### src/rtl/i2c_pkg.sv
// Shared types for the I2C arbiter: arbitration FSM state encoding.
package i2c_pkg;

    typedef enum logic [1:0] {
        StIdle,
        StIssue,
        StWait,
        StResp
    } arb_state_t;

endpackage

### src/rtl/rr_arbiter.sv
// Round-robin arbiter: combinational one-hot grant starting at a pointer, pointer
// advances past the granted requester when advance_i is set.
module rr_arbiter #(
    parameter int unsigned N = 4
) (
    input  logic                 clk_i,
    input  logic                 a_rst_i,
    input  logic [N-1:0]         req_i,
    input  logic                 advance_i,
    output logic [N-1:0]         gnt_o,
    output logic [$clog2(N)-1:0] gnt_idx_o
);

    localparam int unsigned IdxW = $clog2(N);
    localparam logic [IdxW:0] NumReq = (IdxW+1)'(N);

    logic [IdxW-1:0] ptr_q, ptr_d;

    // b is always < N, so a single conditional subtract gives the modulo.
    function automatic logic [IdxW-1:0] wrap_add(input logic [IdxW-1:0] a,
                                                 input logic [IdxW:0]   b);
        logic [IdxW:0] sum;
        sum = {1'b0, a} + b;
        if (sum >= NumReq) begin
            sum = sum - NumReq;
        end
        return sum[IdxW-1:0];
    endfunction

    always_comb begin
        logic            found;
        logic [IdxW-1:0] idx;
        gnt_o     = '0;
        gnt_idx_o = '0;
        found     = 1'b0;
        idx       = '0;
        for (int unsigned i = 0; i < N; i++) begin
            idx = wrap_add(ptr_q, (IdxW+1)'(i));
            if (!found && req_i[idx]) begin
                found      = 1'b1;
                gnt_o[idx] = 1'b1;
                gnt_idx_o  = idx;
            end
        end
    end

    always_comb begin
        ptr_d = ptr_q;
        if (advance_i) begin
            ptr_d = wrap_add(gnt_idx_o, (IdxW+1)'(1));
        end
    end

    always_ff @(posedge clk_i or posedge a_rst_i) begin
        if (a_rst_i) begin
            ptr_q <= '0;
        end else begin
            ptr_q <= ptr_d;
        end
    end

endmodule

### src/rtl/i2c_arbiter.sv
// Shares one I2C master between REQ_NUM requesters: round-robin accept, issue,
// wait for done or timeout, then answer the issuing requester.
module i2c_arbiter
    import i2c_pkg::*;
#(
    parameter int unsigned REQ_NUM     = 4,
    parameter int unsigned DATA_WIDTH  = 8,
    parameter int unsigned PRESC_WIDTH = 16,
    parameter int unsigned TO_WIDTH    = 24
) (
    input  logic                            clk_i,
    input  logic                            a_rst_i,
    input  logic [PRESC_WIDTH-1:0]          cfg_prescale_i,
    input  logic [TO_WIDTH-1:0]             cfg_timeout_i,
    input  logic [REQ_NUM-1:0]              s_valid_i,
    output logic [REQ_NUM-1:0]              s_ready_o,
    input  logic [REQ_NUM*(DATA_WIDTH-1)-1:0] s_addr_i,
    input  logic [REQ_NUM-1:0]              s_dir_i,
    input  logic [REQ_NUM*DATA_WIDTH-1:0]   s_data_i,
    output logic                            rsp_valid_o,
    output logic [$clog2(REQ_NUM)-1:0]      rsp_id_o,
    output logic [DATA_WIDTH-1:0]           rsp_data_o,
    output logic                            rsp_err_o,
    output logic                            busy_o,
    output logic                            m_en_o,
    output logic [PRESC_WIDTH-1:0]          m_prescale_o,
    output logic [DATA_WIDTH-2:0]           m_slave_addr_o,
    output logic                            m_dir_o,
    output logic [DATA_WIDTH-1:0]           m_data_o,
    input  logic                            m_done_i,
    input  logic [DATA_WIDTH-1:0]           m_rdata_i
);

    localparam int unsigned ADDR_WIDTH = DATA_WIDTH - 1;
    localparam int unsigned IdW        = $clog2(REQ_NUM);

    arb_state_t             state_q, state_d;
    logic [TO_WIDTH-1:0]    cnt_q, cnt_d;
    logic [PRESC_WIDTH-1:0] prescale_q, prescale_d;
    logic [ADDR_WIDTH-1:0]  addr_q, addr_d;
    logic                   dir_q, dir_d;
    logic [DATA_WIDTH-1:0]  data_q, data_d;
    logic [IdW-1:0]         id_q, id_d;
    logic [DATA_WIDTH-1:0]  rsp_data_q, rsp_data_d;
    logic                   rsp_err_q, rsp_err_d;

    logic [REQ_NUM-1:0]     gnt;
    logic [IdW-1:0]         gnt_idx;
    logic                   advance;
    logic [ADDR_WIDTH-1:0]  sel_addr;
    logic                   sel_dir;
    logic [DATA_WIDTH-1:0]  sel_data;

    rr_arbiter #(
        .N (REQ_NUM)
    ) u_rr_arbiter (
        .clk_i     (clk_i),
        .a_rst_i   (a_rst_i),
        .req_i     (s_valid_i),
        .advance_i (advance),
        .gnt_o     (gnt),
        .gnt_idx_o (gnt_idx)
    );

    always_comb begin
        sel_addr = '0;
        sel_dir  = 1'b0;
        sel_data = '0;
        for (int i = 0; i < REQ_NUM; i++) begin
            if (gnt[i]) begin
                sel_addr = s_addr_i[i*ADDR_WIDTH +: ADDR_WIDTH];
                sel_dir  = s_dir_i[i];
                sel_data = s_data_i[i*DATA_WIDTH +: DATA_WIDTH];
            end
        end
    end

    always_comb begin
        state_d    = state_q;
        cnt_d      = cnt_q;
        prescale_d = prescale_q;
        addr_d     = addr_q;
        dir_d      = dir_q;
        data_d     = data_q;
        id_d       = id_q;
        rsp_data_d = rsp_data_q;
        rsp_err_d  = rsp_err_q;
        advance    = 1'b0;
        unique case (state_q)
            StIdle: begin
                if (|s_valid_i) begin
                    advance    = 1'b1;
                    prescale_d = cfg_prescale_i;
                    addr_d     = sel_addr;
                    dir_d      = sel_dir;
                    data_d     = sel_data;
                    id_d       = gnt_idx;
                    state_d    = StIssue;
                end
            end
            StIssue: begin
                cnt_d   = '0;
                state_d = StWait;
            end
            StWait: begin
                // Done takes priority over a timeout expiring in the same cycle.
                if (m_done_i) begin
                    rsp_data_d = dir_q ? m_rdata_i : '0;
                    rsp_err_d  = 1'b0;
                    state_d    = StResp;
                end else if (cfg_timeout_i != '0 && cnt_q == cfg_timeout_i - TO_WIDTH'(1)) begin
                    rsp_data_d = '0;
                    rsp_err_d  = 1'b1;
                    state_d    = StResp;
                end else if (cnt_q != '1) begin
                    cnt_d = cnt_q + TO_WIDTH'(1);
                end
            end
            StResp: begin
                state_d = StIdle;
            end
            default: begin
                state_d = StIdle;
            end
        endcase
    end

    always_ff @(posedge clk_i or posedge a_rst_i) begin
        if (a_rst_i) begin
            state_q    <= StIdle;
            cnt_q      <= '0;
            prescale_q <= '0;
            addr_q     <= '0;
            dir_q      <= 1'b0;
            data_q     <= '0;
            id_q       <= '0;
            rsp_data_q <= '0;
            rsp_err_q  <= 1'b0;
        end else begin
            state_q    <= state_d;
            cnt_q      <= cnt_d;
            prescale_q <= prescale_d;
            addr_q     <= addr_d;
            dir_q      <= dir_d;
            data_q     <= data_d;
            id_q       <= id_d;
            rsp_data_q <= rsp_data_d;
            rsp_err_q  <= rsp_err_d;
        end
    end

    assign s_ready_o      = (state_q == StIdle) ? gnt : '0;
    assign busy_o         = (state_q != StIdle);
    assign m_en_o         = (state_q == StIssue) || (state_q == StWait);
    assign rsp_valid_o    = (state_q == StResp);
    assign rsp_id_o       = id_q;
    assign rsp_data_o     = rsp_data_q;
    assign rsp_err_o      = rsp_err_q;
    assign m_prescale_o   = prescale_q;
    assign m_slave_addr_o = addr_q;
    assign m_dir_o        = dir_q;
    assign m_data_o       = data_q;

endmodule
### config.mk
export PLATFORM = asap7
export DESIGN_NAME = i2c_arbiter
export DESIGN_NICKNAME = d
export VERILOG_FILES = /design/src/rtl/i2c_pkg.sv /design/src/rtl/rr_arbiter.sv /design/src/rtl/i2c_arbiter.sv
export SDC_FILE = /design/constraint.sdc
export NUM_CORES = 1
export LEC_CHECK = 0
export BUFFER_PORTS_ARGS = -buffer_cell BUFx2_ASAP7_75t_R
export CAP_MARGIN = 10
export CORE_MARGIN = 2.5
export CORE_UTILIZATION = 54
export CORNER = BC
export CTS_CLUSTER_SIZE = 12
export DETAILED_ROUTE_END_ITERATION = 8
export HOLD_SLACK_MARGIN = 3.0
export PLACE_DENSITY = 0.83
export SYNTH_ARGS = -nofsm -noshare
export SYNTH_HDL_FRONTEND = slang
export SYNTH_SLANG_ARGS = --single-unit
export TNS_END_PERCENT = 1
### constraint.sdc
# times in ps, capacitances in fF
create_clock -name clk_i -period 350 [get_ports clk_i]
set_input_delay 35 -clock clk_i [delete_from_list [all_inputs] [get_ports clk_i]]
set_output_delay 35 -clock clk_i [all_outputs]
set_load 2 [all_outputs]
Yosys cells after proc, flatten, opt, wreduce, memory -nomap -nowiden
Cells that the tools add are included.

Bits in registers: 71. Input bits: 119. Output and inout port bits: 50. Logic and storage cells: 129.

$add $sub $neg: 11. $lt $le $gt $ge: 13. Eq/ne operators: 10. Muxes and demuxes: 60. Bitwise logic cells: 3. Reduce and logical (&&, ||, !) cells: 22.

Operators with widths (count): $mux 24 (3); $mux 8 (7); $pmux 24 s2 (1); $mux 7 (4); $add 24x1->24 const B (1); $eq 24x24->1 (1); $mux 2 (12); $ne 24x24->1 const B (1); $reduce_bool 24->1 (1); $sub 24x1->24 const B (1); $mux 4 (5); $mux 1 (19); $ge 3x3->1 const B (4); $lt 2x3->1 const B (4); $or 4x4->4 (3); $sub 2x1->2 const B (5); $bmux 1 s2 (4); $demux 1 s2 (4); $ge 2x1->1 const B (4); $logic_and 1x1->1 (8); $ne 2x2->1 const B (4); $pmux 2 s4 (1); $add 2x1->3 const B (2); $add 2x2->3 const B (2); 11 further kinds (18).

Longest topological paths before layout
Depth in word-level cells: 18. Depth in mapped cells: 11. Gate-level depth less buffers: 8.

Modules after synthesis
From an unflattened synthesis, not the netlist that was laid out.

Cell total of the unflattened synthesis: 610. Area total of the unflattened synthesis: 77.755 sq um.

Modules (own cells, without submodules): i2c_arbiter (times used 1, cells an instance 580, area each 74.271 sq um, seq. area each 26.157 sq um); rr_arbiter (times used 1, cells an instance 30, area each 3.485 sq um, seq. area each 0.758 sq um).

Worst setup path after synthesis
OpenSTA, ideal clock, no wires.

Kind: register -> register. From: register cnt_q[1]. To: register cnt_q[6]. Setup time: 14.8 ps. Arrival time: 261.9 ps. Setup slack: 73.4 ps. Stages on the path, launching flop included: 10. Path buffers: 1. Clock period less this slack: 276.6 ps. Cell sequence: DFFASRHQNx1 -> BUFx3 -> OR4x1 -> OR4x1 -> OR3x1 -> OAI21x1 -> AO22x1 -> AO21x2 -> OA21x2 -> AO21x1.

Word-level cells in the longest chain between the ends: 5. Elaborated cells between the ends (all ways): 11. Those cells by class: add/sub: 1; eq/ne: 4; mux: 4; reduce/logical: 2.

Ends and longest elaborated chain: start: declaration (RTL line i2c_arbiter.sv:38) `logic [TO_WIDTH-1:0] cnt_q, cnt_d;`; start signal: assignment (RTL line i2c_arbiter.sv:141) `cnt_q <= cnt_d;`; $add 24x1->24 (RTL line i2c_arbiter.sv:116) `cnt_d = cnt_q + TO_WIDTH'(1);`; $mux 24 (RTL line i2c_arbiter.sv:115) `end else if (cnt_q != '1) begin`; $mux 24 (RTL line i2c_arbiter.sv:111) `end else if (cfg_timeout_i != '0 && cnt_q == cfg_timeout_i - TO_WIDTH'(1)) begin`; $mux 24 (RTL line i2c_arbiter.sv:107) `if (m_done_i) begin`; $pmux 24 s2 (RTL line i2c_arbiter.sv:89) `unique case (state_q)`.

Several ways; a longest one is shown, not always the timed one. The select of a mux whose other input is x is not followed. A chain may end at the register's enable or synchronous reset.

Final worst setup path
From: register u_rr_arbiter.ptr_q[0]. To: output port s_ready_o[1].

Word-level cells in the longest chain between the ends: 15. Elaborated cells between the ends (all ways): 60. Those cells by class: add/sub: 7; order compare: 12; mux: 28; bitwise: 3; reduce/logical: 10.

Ends and longest elaborated chain: start: declaration (RTL line rr_arbiter.sv:17) `logic [IdxW-1:0] ptr_q, ptr_d;`; start signal: assignment (RTL line rr_arbiter.sv:58) `ptr_q <= ptr_d;`; parallel branches: the longest is 13 deep, another holds $add 2x1->3; $mux 4 * (RTL line rr_arbiter.sv:39) `if (!found && req_i[idx]) begin`; $mux 4 * (RTL line i2c_arbiter.sv:152) `assign s_ready_o = (state_q == StIdle) ? gnt : '0;`; end: declaration (RTL line i2c_arbiter.sv:16) `output logic [REQ_NUM-1:0] s_ready_o,`.

Every way passes the cells marked *. The select of a mux whose other input is x is not followed.

==> results.py <==
metrics = {
    "clock_tree": {
        "postCtsSetupRepairBufs": 0,
        "cts_tree": "done",
        "cts_root_buf": "BUFx4",
        "clock_sinks": 71,
        "clk_pin_slew_ps": 17,
        "numCtsBuffers": 9,
        "htreeDepth": 3,
        "clk_latency_ps": 46,
        "cts_buffer_depth": 2,
    },
    "min_path": {
        "holdCritStartpoint": "cfg_prescale_i[2]",
        "hold_depth": 3,
        "hp-class": "in -> reg",
        "hold_end": "m_prescale_o[2]$_DFFE_PP0P_",
    },
    "global_route": {
        "grt_overflow": 0,
        "grt_first_pass_wirelength_mm": 3.22,
        "grt_max_degree": 72,
        "grt_pass1_vias": 6239,
        "grtUsageTotal_pct": 8.74,
    },
    "detailed_routing": {
        "drc": 0,
        "drt_iter0_drc": 107,
        "wl_per_cell_um": 2.34,
        "drt-total-wl_mm": 2.14,
        "drt_first_pass_iters": 4,
        "postRouteAntennaNets": 0,
        "via_per_inst": 7.29,
        "num_vias": 6680,
    },
    "placement": {
        "place_hpwl_mm": 1.70,
        "pre_cts_ws_ps": 21.2,
        "port_buffers": 168,
        "gp_congestion": 0.580,
        "placed_cell_area_um2": 92.6,
    },
    "timing": {
        "hold-worst-slack_ps": 11.6,
        "setup_ws_ps": 30.4,
        "maxSlewHeadroom_pct": 26.7,
        "finalSetupTns_ps": 0,
        "period_minus_slack_ps": 320,
        "rsz0062_at_grt": "no",
        "maxSlewViolCount": 0,
        "setup_viol": 0,
        "min_period_over_period_pct": 91.3,
        "finalClockSkew_ps": 2.53,
        "worstMarginPinSlew_ps": 235,
        "hold_violations": 0,
        "max_freq_ghz": 3.13,
    },
    "die": {
        "die_area_um2": 285,
        "core_um2": 137,
        "start_util_pct": 55.5,
        "die_x_um": 16.9,
        "placement_rows": 43,
        "die_h_um": 16.9,
        "pin_count": 169,
    },
    "power_and_ir_drop": {
        "ir_drop_mv": 8.87,
        "powerDensity_nw_per_um2": 17400,
        "leakagePower_uw": 0.0501,
    },
    "finish": {
        "final_area_um2": 94.9,
        "utilization_pct": 69.1,
        "drive_gt1_share_pct": 44.3,
        "n_antenna_cell": 0,
        "area_delta_synth_final_pct": 24.5,
        "fin_nets": 944,
    },
    "setup_path": {
        "crit_path_end_kind": "output pin",
        "reg2reg_depth": 9,
        "critPathMaxFanout": 20,
        "r2r_slack_ps": 47,
        "arrival_ps": 285,
        "crit_required_ps": 315,
        "crit-reg2reg-launch": "cnt_q[2]$_DFFE_PP0P_",
        "start_kind": "flop",
        "r2r_end": "cnt_q[17]$_DFFE_PP0P_",
        "path_class": "reg -> out",
    },
    "synth": {
        "synthFlopType": "DFFASRHQNx1",
        "syn_inst": 587,
        "synth_seq_cells": 71,
        "synth_most_common_cell": "INVx1",
        "synth_comb_area_leader": "simple AND/OR/NAND/NOR gates",
        "yosys-top-cells-area": "DFFASRHQNx1, OA21x2, INVx1, AO21x1, OR3x1",
        "netlist_area_um2": 76.3,
        "synthAdderAreaFrac_pct": 0,
        "synth_commonest_cells": "INVx1, DFFASRHQNx1, OA21x2, AO21x1, OR3x1",
        "yosys.area.top_type": "DFFASRHQNx1",
        "post_synth_num_cell_types": 41,
        "synthSimpleGateAreaFrac_pct": 27.5,
        "synth_top_area_share_pct": 35.3,
        "ys_warn_count": 1,
        "ys_seq_area_share_pct": 35.3,
        "synthXorXnorAreaFrac_pct": 4.63,
        "syn_area_per_cell_um2": 0.130,
        "synth-compound-area-share_pct": 24.5,
        "async_flop_share_pct": 100,
    },
    "flow_run": {
        "maxCapViolCount": 0,
    },
    "run_status": {
        "status": "complete, no violations",
    },
}
[sequential cells by signal, summed over array words and instances (netlist names)]
| register | flops |
|---|---|
| cnt_q | 24 |
| m_prescale_o | 16 |
| m_data_o | 8 |
| rsp_data_o | 8 |
| m_slave_addr_o | 7 |
| rsp_id_o | 2 |
| state_q | 2 |
| u_rr_arbiter.ptr_q | 2 |
| m_dir_o | 1 |
| rsp_err_o | 1 |
[kinds of logic (layout without fill, tap and decap cells)]
family	after synthesis	count (layout)
other	1	71
AOI/OAI and AO/OA	161	161
buffers and inverters	115	288
xor gates and xnor gates	22	22
and+or+nand+nor	217	217
DFF	71	71
[stage by stage]
step	power (µW)	cells
5_1_grt	1710	916
3_5_place_dp	1450	892
3_3_place_gp	1430	892
4_1_cts	1660	916
6_report	1650	916
2_1_floorplan	1220	657
[how the worst max path moves through the flow]
stage / start / end / slack (ps) / depth (start not counted)
after detailed placement: cfg_timeout_i[1] / rsp_data_o[2]$_DFFE_PP0P_ / 21 / 9
after floorplan: cnt_q[1]$_DFFE_PP0P_ / cnt_q[6]$_DFFE_PP0P_ / 73 / 9
after global placement: cfg_timeout_i[1] / rsp_data_o[0]$_DFFE_PP0P_ / 27 / 9
after global routing: u_rr_arbiter.ptr_q[0]$_DFFE_PP0P_ / s_ready_o[1] / 21 / 7
after CTS: u_rr_arbiter.ptr_q[0]$_DFFE_PP0P_ / s_ready_o[1] / 30 / 7
final: u_rr_arbiter.ptr_q[0]$_DFFE_PP0P_ / s_ready_o[1] / 30 / 7
[power breakdown]
part           internal, µW  switching, µW  leakage, µW
logic                   465            500       0.0408
registers               417           58.7      0.00798
clock network           107            107      0.00131
[per-layer routing]
metal	wire [µm]	track usage [%]	vias to the layer above
M1	-	-	2503
M2	632	16.3	3499
M3	980	16.8	561
M4	398	6.27	115
M5	129	3.66	2
M6	0	0	0
M7	0	0	-
[cell usage in the layout (no fill, tap or decap), types with 14 or more instances in the layout]
cell type	count
OR4x1	22
DFFASRHQNx1	71
BUFx2	179
AND3x1	21
AO21x1	40
AO222x2	16
NAND2x1	31
INVx1	83
OA21x2	44
OR3x1	33
OA211x2	15
AND2x2	31
TIEHIx1	71
OAI21x1	14
XNOR2x2	15
OR2x2	24
[cell type report]
type	instances	area, µm²
tap	86	2.51
clock buffer	14	1.55
sequential	71	26.9
fill	699	42.4
inverter	84	3.69
timing repair buffer	188	13.9
tie	71	3.11
multi-input combinational	400	43.1
clock inverter	2	0.160
[worst max-delay path: stages (launching register included)]
cell and delay, ps:
DFFASRHQNx1 59, AO22x1 25, AO22x1 23, AO21x1 17, BUFx3 23, NOR2x1 46
AND3x1 24, BUFx2 16
[timing repair]
item / 4_1_cts / 5_1_grt
setup endpoints to repair: 0 / 0
hold endpoints to repair: 8 / 0
hold buffers: 8 / 0
resized for setup: 0 / 0
Power figures use the tool's default switching activity.
